`config.mk`:
```
export PLATFORM = asap7
export DESIGN_NAME = wb_arbiter
export DESIGN_NICKNAME = d
export VERILOG_FILES = /design/src/rtl/wb_pkg.sv /design/src/rtl/wb_fifo.sv /design/src/rtl/wb_arbiter.sv
export SDC_FILE = /design/constraint.sdc
export NUM_CORES = 1
export LEC_CHECK = 0
export BUFFER_PORTS_ARGS = -buffer_cell BUFx2_ASAP7_75t_R
export CORE_MARGIN = 1
export CORE_UTILIZATION = 32
export CORNER = TC
export CTS_CLUSTER_DIAMETER = 15
export DETAILED_ROUTE_END_ITERATION = 8
export GPL_ROUTABILITY_DRIVEN = 0
export PLACE_DENSITY = 0.63
export SLEW_MARGIN = 40
export SYNTH_ARGS = -nofsm -noshare
export SYNTH_HDL_FRONTEND = slang
export SYNTH_SLANG_ARGS = --single-unit
```
`constraint.sdc`:
```
# times in ps, capacitances in fF
create_clock -name clk -period 260 [get_ports clk]
set_clock_uncertainty 5 [all_clocks]
set_input_delay 13 -clock clk [delete_from_list [all_inputs] [get_ports clk]]
set_output_delay 13 -clock clk [all_outputs]
set_load 1 [all_outputs]
```
`src/rtl/wb_pkg.sv`:
```
// rtl/wb_pkg.sv - shared widths, address map and entry types for the writeback arbiter
package wb_pkg;

  localparam int DW    = 4;
  localparam int LANES = 2;
  localparam int AW    = 5;

  localparam logic [AW-1:0] SCA_BASE = 5'd1;
  localparam logic [AW-1:0] VEC_BASE = 5'd16;
  localparam logic [AW-1:0] VEC_LAST = 5'd23;

  typedef logic [LANES-1:0][DW-1:0] vec_t;

  typedef struct packed {
    logic [AW-1:0] addr;
    logic [DW-1:0] sca;
    vec_t          vec;
  } wb_entry_t;

  // Address 0 is reserved and 24-31 are illegal; only 1-23 reach the register file.
  function automatic logic addr_writable(input logic [AW-1:0] a);
    return (a >= SCA_BASE) && (a <= VEC_LAST);
  endfunction

  function automatic logic addr_illegal(input logic [AW-1:0] a);
    return a > VEC_LAST;
  endfunction

  function automatic logic addr_is_vec(input logic [AW-1:0] a);
    return (a >= VEC_BASE) && (a <= VEC_LAST);
  endfunction

endpackage

```
`src/rtl/wb_fifo.sv`:
```
// rtl/wb_fifo.sv - in-order circular buffer of load results with entry visibility for hazard checks
module wb_fifo
  import wb_pkg::*;
#(
  parameter int DEPTH = 4
) (
  input  logic                          clk,
  input  logic                          rst,
  input  logic                          push,
  input  wb_entry_t                     push_data,
  input  logic                          pop,
  output wb_entry_t                     head,
  output logic                          full,
  output logic                          empty,
  output logic [$clog2(DEPTH):0]        count,
  output wb_entry_t [DEPTH-1:0]         entries,
  output logic [DEPTH-1:0]              valid_mask
);

  localparam int PW = $clog2(DEPTH);
  localparam int CW = PW + 1;

  wb_entry_t [DEPTH-1:0] mem;
  logic [PW-1:0]         wr_ptr;
  logic [PW-1:0]         rd_ptr;
  logic                  do_push;
  logic                  do_pop;

  assign full    = (count == CW'(DEPTH));
  assign empty   = (count == '0);
  assign do_push = push && !full;
  assign do_pop  = pop && !empty;
  assign head    = mem[rd_ptr];
  assign entries = mem;

  always_ff @(posedge clk or negedge rst) begin
    if (!rst) begin
      wr_ptr <= '0;
      rd_ptr <= '0;
      count  <= '0;
    end else begin
      if (do_push) wr_ptr <= wr_ptr + 1'b1;
      if (do_pop)  rd_ptr <= rd_ptr + 1'b1;
      count <= count + CW'(do_push) - CW'(do_pop);
    end
  end

  // Payload storage needs no reset; validity comes from the pointers.
  always_ff @(posedge clk) begin
    if (do_push) mem[wr_ptr] <= push_data;
  end

  // A slot is live when its distance from the read pointer is below the occupancy.
  always_comb begin
    valid_mask = '0;
    for (int i = 0; i < DEPTH; i++) begin
      logic [PW-1:0] off;
      off = PW'(i) - rd_ptr;
      valid_mask[i] = ({1'b0, off} < count);
    end
  end

endmodule

```
`src/rtl/wb_arbiter.sv`:
```
// rtl/wb_arbiter.sv - merges ALU and load results onto the register file write port
module wb_arbiter
  import wb_pkg::*;
#(
  parameter int DEPTH = 4
) (
  input  logic                   clk,
  input  logic                   rst,
  input  logic                   alu_valid,
  input  logic [AW-1:0]          alu_addr,
  input  logic [DW-1:0]          alu_wd_sca,
  input  logic [LANES*DW-1:0]    alu_wd_vec,
  input  logic                   mem_valid,
  output logic                   mem_ready,
  input  logic [AW-1:0]          mem_addr,
  input  logic [DW-1:0]          mem_wd_sca,
  input  logic [LANES*DW-1:0]    mem_wd_vec,
  input  logic [AW-1:0]          A1,
  input  logic [AW-1:0]          A2,
  output logic                   HAZ1,
  output logic                   HAZ2,
  output logic                   WE,
  output logic [AW-1:0]          A3_WB,
  output logic [DW-1:0]          WD3_SCA,
  output logic [LANES*DW-1:0]    WD3_VEC,
  output logic [$clog2(DEPTH):0] fifo_count,
  output logic                   addr_err
);

  wb_entry_t             push_data;
  wb_entry_t             alu_entry;
  wb_entry_t             fifo_head;
  wb_entry_t             sel;
  wb_entry_t [DEPTH-1:0] fifo_entries;
  logic [DEPTH-1:0]      fifo_valid;
  logic                  fifo_full;
  logic                  fifo_empty;
  logic                  push;
  logic                  pop;
  logic                  sel_valid;
  logic [AW-1:0]         rd_addr [2];
  logic [1:0]            haz;

  assign push_data = '{addr: mem_addr, sca: mem_wd_sca, vec: mem_wd_vec};
  assign alu_entry = '{addr: alu_addr, sca: alu_wd_sca, vec: alu_wd_vec};

  // Readiness depends only on the registered count: a same-cycle pop never frees a slot.
  assign mem_ready = !fifo_full;
  assign push      = mem_valid && mem_ready;

  // ALU has strict priority; the FIFO drains only in ALU gaps.
  assign pop       = !alu_valid && !fifo_empty;
  assign sel_valid = alu_valid || !fifo_empty;
  assign sel       = alu_valid ? alu_entry : fifo_head;

  wb_fifo #(.DEPTH(DEPTH)) u_fifo (
    .clk        (clk),
    .rst        (rst),
    .push       (push),
    .push_data  (push_data),
    .pop        (pop),
    .head       (fifo_head),
    .full       (fifo_full),
    .empty      (fifo_empty),
    .count      (fifo_count),
    .entries    (fifo_entries),
    .valid_mask (fifo_valid)
  );

  always_ff @(posedge clk or negedge rst) begin
    if (!rst) begin
      WE       <= 1'b0;
      A3_WB    <= '0;
      WD3_SCA  <= '0;
      WD3_VEC  <= '0;
      addr_err <= 1'b0;
    end else begin
      WE <= sel_valid && addr_writable(sel.addr);
      if (sel_valid) begin
        A3_WB   <= sel.addr;
        WD3_SCA <= sel.sca;
        WD3_VEC <= sel.vec;
      end
      if (sel_valid && addr_illegal(sel.addr)) addr_err <= 1'b1;
    end
  end

  assign rd_addr[0] = A1;
  assign rd_addr[1] = A2;

  // A read is hazardous if any queued load, the output stage or the current ALU result targets it.
  always_comb begin
    haz = '0;
    for (int p = 0; p < 2; p++) begin
      for (int i = 0; i < DEPTH; i++) begin
        if (fifo_valid[i] && (fifo_entries[i].addr == rd_addr[p])) haz[p] = 1'b1;
      end
      if (WE && (A3_WB == rd_addr[p]))           haz[p] = 1'b1;
      if (alu_valid && (alu_addr == rd_addr[p])) haz[p] = 1'b1;
      if (rd_addr[p] == '0)                      haz[p] = 1'b0;
    end
  end

  assign HAZ1 = haz[0];
  assign HAZ2 = haz[1];

endmodule

```
==> impl_metrics.py, run 1 <==
metrics = {
    "global_routing": {
        "use_m2": 0.168,
        "grt_pass1_wl_microns": 2910,
        "globalRoutem3Util": 0.143,
        "grt.overflow.total": 0,
        "grt_max_degree": 32,
        "globalRouteTotalUtil": 0.0713,
        "grt_use_m4": 0.0181,
        "busiest_layer": "M2",
        "grt_pass1_vias": 5679,
    },
    "setup_path": {
        "crit_required_ps": 242,
        "critPathSlowestCell": "DFFASRHQNx1",
        "path_cells": "XNOR2x2 > OR4x1 > OR3x1 > OA211x2 > AOI21x1 > BUFx3",
        "cp-start-kind": "flip-flop",
        "cp_max_fo": 3,
        "cp-end-kind": "output port",
        "crit_type": "reg -> out",
        "critical_path_arrival_ps": 315,
        "max_stage_delay_ps": 74,
        "crit_family": "flip-flops",
        "crit_buf_inv": 1,
    },
    "timing": {
        "rsz0062_at_grt": "yes",
        "slew_viol_final": 0,
        "post-route-min-period_ps": 333,
        "tightest_slew_ps": 132,
        "fin_crit_sh": 1.28,
        "setup_violations": 94,
        "whs_ps": 4.41,
        "relSlewSlack": 0.587,
        "max_freq_mhz": 3010,
        "hold_violations": 0,
        "setup_slack_ps": -72.5,
    },
    "clock_network": {
        "clock_latency_ps": 70,
        "cts_sinks": 94,
        "cts_tree": "done",
        "ctsRootBufferMaster": "BUFx4",
        "cts.reportedPaths.clkPinSlew_ps": 33,
        "cts_buffers": 9,
        "h-tree-depth": 3,
        "clk_path_buf_depth": 2,
    },
    "floorplan": {
        "die_x_microns": 17.9,
        "fp.coreArea_sq_um": 248,
        "dieArea_sq_um": 320,
        "initial_core_util": 0.326,
        "row_count": 58,
        "num_io_pins": 73,
        "die_h_microns": 17.9,
    },
    "power": {
        "switchingPower_uw": 1150,
        "p_sw_frac": 0.353,
        "power.share.clock": 0.091,
        "p_total_uw": 3250,
        "p_leak_uw": 0.0938,
        "irDropWorstVdd_mv": 8.68,
        "seq_power_share": 0.314,
        "p_per_area_nw_per_um2": 29500,
        "power_frac_comb": 0.595,
        "p_int_uw": 2100,
    },
    "routing": {
        "drc": 0,
        "vias_per_cell": 6.32,
        "postRouteAntennaNets": 0,
        "drt_iter0_drc": 190,
        "first_pass_iters": 4,
        "vias": 6181,
        "wl_per_cell_microns": 2.01,
        "drt_wl_total_microns": 1970,
    },
    "cells_and_area": {
        "n_antenna_cell": 0,
        "drive_gt1_frac": 0.529,
        "num-nets-final": 906,
        "fin_cells": 978,
        "utilization": 0.444,
        "area_delta_synth_final_pct": 36.1,
    },
    "synth": {
        "ys_ff_latch": 94,
        "synthCells": 610,
        "yosys_warnings": 1,
        "yosysTopAreaCellShare": 0.245,
        "synth_most_common_cell": "NOR2x1",
        "synth-async-reset-ratio": 0.277,
        "synth_area_sq_um": 80.8,
        "synth_area_per_cell_sq_um": 0.132,
        "ys_seq_area_frac": 0.367,
        "synth.area.top_cells": "DFFHQNx1, DFFASRHQNx1, NOR2x1",
        "ys_types": 38,
        "synth_flop_cell": "DFFHQNx1",
        "synth_top_cell_by_area": "DFFHQNx1",
        "synth_top_cells_by_count": "NOR2x1, DFFHQNx1, INVx1",
    },
    "placed_design": {
        "place_ws_ps": -12.4,
        "numPortBuffers": 72,
        "dp.cells": 834,
        "dpl.hpwl_microns": 1260,
    },
    "status": {
        "violations": "setup timing",
        "outcome": "finished with violations",
    },
    "worst_hold_path": {
        "hold_path.class": "in -> reg",
    },
    "job": {
        "cap_violations": 0,
    },
}
## registers in the layout, summed over array words and instances (netlist names)
name and count:
A3_WB 5, WD3_SCA 4, WD3_VEC 8, WE 1, addr_err 1, u_fifo.count 3, u_fifo.entries 68, u_fifo.rd_ptr 2
u_fifo.wr_ptr 2
## worst paths after layout
path                                 start                 to  slack, ps  cells after the start
max                               A3_WB[1]               HAZ1        -73                      6
min                          alu_wd_vec[2]         WD3_VEC[2]          4                      5
max reg2reg                u_fifo.count[0]  u_fifo.entries[0]        -46                     10
min reg2reg                       addr_err           addr_err         64                      2
max in group asynchronous              rst         WD3_VEC[3]        199                      5
min in group asynchronous              rst   u_fifo.wr_ptr[0]         13                      5
## worst register-to-register path, delay by kind of cell (launching register included)
kind                   cells  stage delay, ps
and+or+nand+nor            3              66
buffers and inverters      5             113
AOI/OAI and AO/OA          2              52
DFF                        1              70
## layout by cell type (no fill, tap or decap), types with 26 or more instances in the layout
cell type / n
AO21x1: 63
AO21x2: 26
BUFx2: 163
BUFx3: 52
DFFASRHQNx1: 26
DFFHQNx1: 68
INVx1: 64
NAND2x1: 48
NOR2x1: 45
OA211x2: 38
TIEHIx1: 26
XNOR2x2: 33
XOR2x2: 28
## power by group through the flow
stage / Clock, uW / Combinational [uW] / Sequential (uW)
2_1_floorplan: 0 / 1280 / 1020
3_3_place_gp: 0 / 1570 / 1020
3_5_place_dp: 0 / 1580 / 1020
4_1_cts: 299 / 1770 / 1010
5_1_grt: 311 / 2010 / 1030
6_report: 296 / 1930 / 1020
## routing by layer
metal	vias up	routed length [microns]
M6	0	0
M2	3348	809
M4	47	150
M5	2	46
M3	325	963
M7	-	0
M1	2459	-
## cells by family after synthesis
kind of cell	synth area share
and+or+nand+nor	0.215
DFF	0.367
adders and majority gates	0.00415
other	0.000541
buffers and inverters	0.0989
xor gates and xnor gates	0.128
AOI/OAI and AO/OA	0.186
## per-stage QoR
step	setup TNS [ps]	area, sq um
floorplan	-47.9	81.9
global placement	-12.0	91.5
detailed placement	-24.1	91.5
CTS	-1226	105
global route	-3631	110
finish	-2968	110
## repair_timing
item                       CTS  global route
hold buffers                93             1
pin swaps                   15            20
gates resized for setup     54            68
setup buffers               10             8
hold endpoints to repair   108             1
gates cloned                 8            11
setup endpoints to repair   36            91
## layout make-up
| type | count | area, sq um |
|---|---|---|
| Clock buffer | 10 | 1.36 |
| Clock inverter | 6 | 1.31 |
| Inverter | 67 | 2.99 |
| Fill cell | 1187 | 138 |
| Timing Repair Buffer | 258 | 24.8 |
| Tie cell | 26 | 1.14 |
| Multi-Input combinational cell | 401 | 45.3 |
| Tap cell | 116 | 3.38 |
| Sequential cell | 94 | 29.7 |
No activity file was read; power rests on OpenSTA's default activity.
==> inputs of run 2 (changes only) <==
--- a/config.mk
+++ b/config.mk
@@ -5,14 +5,15 @@
 export SDC_FILE = /design/constraint.sdc
 export NUM_CORES = 1
 export LEC_CHECK = 0
-export BUFFER_PORTS_ARGS = -buffer_cell BUFx2_ASAP7_75t_R
 export CORE_MARGIN = 1
 export CORE_UTILIZATION = 32
 export CORNER = TC
 export CTS_CLUSTER_DIAMETER = 15
 export DETAILED_ROUTE_END_ITERATION = 8
+export DONT_BUFFER_PORTS = 1
 export GPL_ROUTABILITY_DRIVEN = 0
-export PLACE_DENSITY = 0.63
+export PLACE_DENSITY = 0.6
+export REMOVE_ABC_BUFFERS = 1
 export SLEW_MARGIN = 40
 export SYNTH_ARGS = -nofsm -noshare
 export SYNTH_HDL_FRONTEND = slang
==> run 2 against run 1 <==
Net effect: the flow still finishes with violations (setup timing); power barely moved; first-iteration DRC count fell by 41%; via count fell by 3.6%; critical path type unchanged; largest power group unchanged.
==> impl_metrics.py, run 2 (synthesis results as in run 1) <==
metrics = {
    "cells_and_area": {
        "final_common_cell": "BUFx2",
        "fillCellCount": 1249,
        "drive_gt1_frac": 0.522,
        "num-nets-final": 855,
        "design_area_sq_um": 108,
        "largest_reg_flops": 68,
        "area_delta_synth_final_pct": 33.7,
        "n_antenna_cell": 0,
        "utilization": 0.436,
        "mostFrequentLayoutCells": "BUFx2, DFFHQNx1, INVx1",
    },
    "power": {
        "seq_power_share": 0.326,
        "p_leak_uw": 0.0934,
        "p_int_uw": 2130,
        "p_per_area_nw_per_um2": 30100,
        "p_total_uw": 3250,
        "power_frac_comb": 0.565,
        "irDropWorstVdd_mv": 8.57,
        "power.share.clock": 0.108,
        "switchingPower_uw": 1120,
        "p_sw_frac": 0.343,
    },
    "floorplan": {
        "dieArea_sq_um": 320,
        "row_count": 58,
        "initial_core_util": 0.326,
        "die_h_microns": 17.9,
        "fp.coreArea_sq_um": 248,
        "die_x_microns": 17.9,
        "num_io_pins": 73,
    },
    "status": {
        "violations": "setup timing",
        "outcome": "finished with violations",
    },
    "setup_path": {
        "max_stage_delay_ps": 76,
        "path_cells": "BUFx6f > OR2x2 > AO221x1 > AO21x1 > OA211x2 > AOI21x1",
        "crit_family": "compound AO/OA/AOI/OAI gates",
        "critical_path_arrival_ps": 307,
        "crit_required_ps": 242,
        "cp-start-kind": "flip-flop",
        "cp_max_fo": 7,
        "crit_buf_inv": 1,
        "critPathSlowestCell": "DFFASRHQNx1",
        "crit_type": "reg -> out",
        "cp-end-kind": "output port",
    },
    "global_routing": {
        "use_m2": 0.162,
        "busiest_layer": "M2",
        "globalRoutem3Util": 0.145,
        "globalRouteTotalUtil": 0.0703,
        "grt_pass1_wl_microns": 2820,
        "grt_max_degree": 32,
        "grt.overflow.total": 0,
        "grt_use_m4": 0.0198,
        "grt_pass1_vias": 5413,
    },
    "timing": {
        "setup-tns-final_ps": -2358,
        "relSlewSlack": 0.591,
        "max_freq_mhz": 3080,
        "rsz0062_at_grt": "yes",
        "slew_viol_final": 0,
        "hold_violations": 0,
        "tightest_slew_ps": 131,
        "setup_violations": 87,
        "fin_crit_sh": 1.25,
        "post-route-min-period_ps": 325,
        "setup_slack_ps": -64.8,
    },
    "routing": {
        "drt_iter0_drc": 113,
        "vias_per_cell": 6.43,
        "drt_wl_total_microns": 1950,
        "drc": 0,
        "first_pass_iters": 4,
        "postRouteAntennaNets": 0,
        "wl_per_cell_microns": 2.10,
        "vias": 5961,
    },
    "placed_design": {
        "numPortBuffers": 0,
        "place_ws_ps": -9.08,
        "dpl.hpwl_microns": 1180,
        "placed_area_sq_um": 84.6,
    },
    "clock_network": {
        "cts_buffers": 9,
        "clk_path_buf_depth": 2,
        "h-tree-depth": 3,
        "cts.reportedPaths.clkPinSlew_ps": 30,
        "ctsRootBufferMaster": "BUFx4",
        "cts_tree": "done",
        "clock_latency_ps": 68,
        "cts_sinks": 94,
    },
    "worst_hold_path": {
        "hold_path.class": "in -> reg",
    },
    "job": {
        "cap_violations": 0,
    },
}
## run 2: cell count changes in the layout (fill, tap and decap cells not counted), sizes merged
cell     before  now
INV          70   68
CKINVDC       3    1
BUF         268  219
AND2          3    5
## run 2: per-stage QoR
| step | hold slack [ps] | cells |
|---|---|---|
| floorplan | -13.2 | 588 |
| global route | 0.909 | 927 |
| detailed placement | -11.9 | 743 |
| global placement | -11.9 | 743 |
| finish | 2.14 | 927 |
| CTS | 2.77 | 907 |
## run 2: final timing paths
kind / start / end / slack (ps) / cells after the start
worst min register to register: u_fifo.entries[59] / u_fifo.entries[59] / 65 / 2
min in group asynchronous: rst / WD3_VEC[4] / 6 / 4
worst max register to register: u_fifo.count[0] / u_fifo.count[2] / -45 / 9
max in group asynchronous: rst / WD3_VEC[0] / 209 / 4
worst max-delay path: u_fifo.rd_ptr[1] / HAZ1 / -65 / 6
worst min-delay path: alu_valid / WD3_VEC[2] / 2 / 2
## run 2: power groups by stage
stage	clock network [uW]	registers (uW)	logic [uW]
after floorplan	0	1080	1090
after global placement	0	1040	1410
after detailed placement	0	1040	1420
after CTS	357	1020	1600
after global routing	368	1080	1910
final	352	1060	1840
## run 2: cell type report
class                   count  area [sq um]  share of cell area
tie cells                  26          1.14              0.0105
repair buffers            205          21.5               0.199
clock buffers              14          2.42              0.0224
inverters                  67          2.96              0.0274
clock inverters             2         0.467             0.00432
multi-input cells         403          46.5               0.430
flip-flops and latches     94          29.7               0.275
well taps                 116          3.38              0.0313
## run 2: routing by layer
layer / vias to the layer above / share of wire / wire (microns)
M7: - / 0 / 0
M3: 255 / 0.50 / 966
M6: 0 / 0 / 0
M5: 0 / 0.020 / 38
M2: 3298 / 0.41 / 792
M1: 2358 / - / -
M4: 50 / 0.075 / 146
## run 2: repair_timing
action,in CTS,in global routing
gates cloned,8,12
resized for setup,43,102
pin swaps,4,19
hold buffers,131,0
setup buffers,9,10
setup endpoints to repair,29,88
endpoints found under the hold margin,119,0
==> inputs of run 3 (changes only) <==
--- a/config.mk
+++ b/config.mk
@@ -8,10 +8,10 @@
 export CORE_MARGIN = 1
 export CORE_UTILIZATION = 32
 export CORNER = TC
-export CTS_CLUSTER_DIAMETER = 15
 export DETAILED_ROUTE_END_ITERATION = 8
 export DONT_BUFFER_PORTS = 1
 export GPL_ROUTABILITY_DRIVEN = 0
+export GPL_TIMING_DRIVEN = 0
 export PLACE_DENSITY = 0.6
 export REMOVE_ABC_BUFFERS = 1
 export SLEW_MARGIN = 40
==> run 3 against run 2 <==
Net effect: the flow still finishes with violations (setup timing); power shrank 0.56%; clock power down 22%; setup slack lost 4.8 ps; non-clock buffer count down 3; sequential share of layout area decreased by 0.14 points; utilization is 0.22 points higher; critical endpoint unchanged; largest cell class unchanged.
==> impl_metrics.py, run 3 (synthesis results as in run 1) <==
metrics = {
    "status": {
        "outcome": "finished with violations",
        "violations": "setup timing",
    },
    "setup_path": {
        "crit_buf_inv": 2,
        "max_stage_delay_ps": 70,
        "r2r_cells": 9,
        "r2r-start": "u_fifo.count[1]",
        "crit_family": "compound AO/OA/AOI/OAI gates",
        "cp-end-kind": "output port",
        "rrSetupSlack_ps": -53,
        "crit_type": "reg -> out",
        "cp-start-kind": "flip-flop",
        "crit_required_ps": 242,
        "critPathSlowestCell": "DFFASRHQNx1",
        "critical_path_arrival_ps": 312,
        "path_cells": "BUFx6f > BUFx12f > OR2x2 > AO221x1 > AO21x1 > OA211x2 > AOI21x1",
        "cp_max_fo": 5,
        "r2r_end": "u_fifo.count[2]",
    },
    "routing": {
        "vias_per_cell": 6.50,
        "drt_wl_total_microns": 2040,
        "first_pass_iters": 4,
        "postRouteAntennaNets": 0,
        "vias": 6064,
        "drc": 0,
        "drt_iter0_drc": 129,
        "wl_per_cell_microns": 2.18,
    },
    "clock_network": {
        "cts.reportedPaths.clkPinSlew_ps": 29,
        "h-tree-depth": 3,
        "cts_tree": "done",
        "cts_sinks": 94,
        "clock_latency_ps": 67,
        "ctsRootBufferMaster": "BUFx4",
        "cts_buffers": 9,
        "clk_path_buf_depth": 2,
    },
    "timing": {
        "relSlewSlack": 0.587,
        "whs_ps": 4.37,
        "rsz0062_at_grt": "yes",
        "fin_crit_sh": 1.27,
        "tightest_slew_ps": 132,
        "setup_violations": 88,
        "hold_violations": 0,
        "post-route-min-period_ps": 330,
        "setup_slack_ps": -69.6,
        "slew_viol_final": 0,
        "max_freq_mhz": 3030,
        "setup-tns-final_ps": -1945,
    },
    "power": {
        "switchingPower_uw": 1150,
        "p_sw_frac": 0.356,
        "seq_power_share": 0.332,
        "irDropWorstVdd_mv": 8.51,
        "p_leak_uw": 0.0934,
        "p_int_uw": 2080,
        "p_per_area_nw_per_um2": 29700,
        "power_frac_comb": 0.584,
        "power.share.clock": 0.084,
    },
    "global_routing": {
        "globalRouteTotalUtil": 0.0769,
        "grt_pass1_wl_microns": 3040,
        "grt.overflow.total": 0,
        "grt_max_degree": 27,
        "grt_pass1_vias": 5678,
    },
    "cells_and_area": {
        "n_antenna_cell": 0,
        "fin_cells": 933,
        "drive_gt1_frac": 0.528,
        "num-nets-final": 861,
        "mostFrequentLayoutCells": "BUFx2, DFFHQNx1, INVx1",
        "final_common_cell": "BUFx2",
        "area_delta_synth_final_pct": 34.4,
        "largest_reg_flops": 68,
    },
    "placed_design": {
        "dpl.hpwl_microns": 1150,
        "dp.cells": 724,
        "numPortBuffers": 0,
    },
    "floorplan": {
        "die_x_microns": 17.9,
        "row_count": 58,
        "fp.coreArea_sq_um": 248,
        "die_h_microns": 17.9,
        "dieArea_sq_um": 320,
        "num_io_pins": 73,
        "initial_core_util": 0.326,
    },
    "worst_hold_path": {
        "worstHoldStart": "alu_addr[2]",
        "hold_path.class": "in -> reg",
        "min_to": "A3_WB[2]",
        "whs_path_depth": 4,
    },
    "job": {
        "cap_violations": 0,
    },
}
==> run 3: changes by cell type in the layout (fill, tap and decap cells not counted), moves of 3 or more <==
cell     delta
AND2x4      +7
BUFx12f     -3
BUFx24      -3
BUFx3      -10
BUFx4f      +3
BUFx6f      +9
INVx3       +3
NAND2x1     -5
NAND2x2     +5
NOR2x1      +3
NOR2x2      -3
==> run 3: power by group through the flow <==
stage          clock network, uW  logic (uW)  registers, uW
4_1_cts                      276        1780           1050
3_5_place_dp                   0        1330           1070
3_3_place_gp                   0        1150           1110
6_report                     273        1890           1070
2_1_floorplan                  0        1090           1080
5_1_grt                      289        1960           1090
==> run 3: cell type report <==
class                           count  area, sq um
Fill cell                        1266          139
Multi-Input combinational cell    412         48.1
Sequential cell                    94         29.7
Timing Repair Buffer              202         21.3
Tap cell                          116         3.38
Inverter                           67         3.00
Clock buffer                       12         1.44
Tie cell                           26         1.14
Clock inverter                      4        0.642
==> run 3: how the worst max path moves through the flow <==
stage | endpoint | cells after the start | slack, ps | start
6_report | HAZ1 | 7 | -70 | u_fifo.rd_ptr[1]
5_1_grt | HAZ1 | 7 | -83 | u_fifo.rd_ptr[1]
4_1_cts | HAZ1 | 7 | -72 | u_fifo.rd_ptr[1]
3_5_place_dp | u_fifo.count[2] | 8 | -162 | u_fifo.count[0]
3_3_place_gp | HAZ2 | 5 | -274 | u_fifo.rd_ptr[0]
2_1_floorplan | HAZ2 | 5 | -214 | u_fifo.rd_ptr[0]
==> run 3: stage by stage <==
stage          utilization  setup slack, ps  area, sq um  total power (uW)
2_1_floorplan            -             -214         76.9              2170
3_3_place_gp         0.324             -274         80.2              2250
3_5_place_dp         0.335             -162         82.9              2400
4_1_cts              0.424            -71.8          105              3110
5_1_grt              0.438            -83.1          109              3340
6_report             0.438            -69.6          109              3230
==> run 3: tightest hold or removal path, stage by stage <==
cell	delay (ps)
BUFx2	15
OR2x2	21
OA31x2	24
AO21x1	20
==> run 3: timing repair <==
action / 4_1_cts / 5_1_grt
setup buffers: 40 / 14
hold buffers: 129 / 1
gates resized for setup: 88 / 46
pin swaps: 29 / 26
setup endpoints to repair: 94 / 90
endpoints found under the hold margin: 118 / 12
gates cloned: 13 / 1
==> run 3: routing by layer <==
metal | wire length [microns] | vias up | GRT usage | part of all wire
M2 | 875 | 3398 | 0.181 | 0.43
M4 | 135 | 42 | 0.0220 | 0.066
M5 | 35 | 0 | 0.0122 | 0.017
M1 | - | 2384 | - | -
M3 | 991 | 240 | 0.158 | 0.49
M7 | 0 | - | 0 | 0
M6 | 0 | 0 | 0 | 0
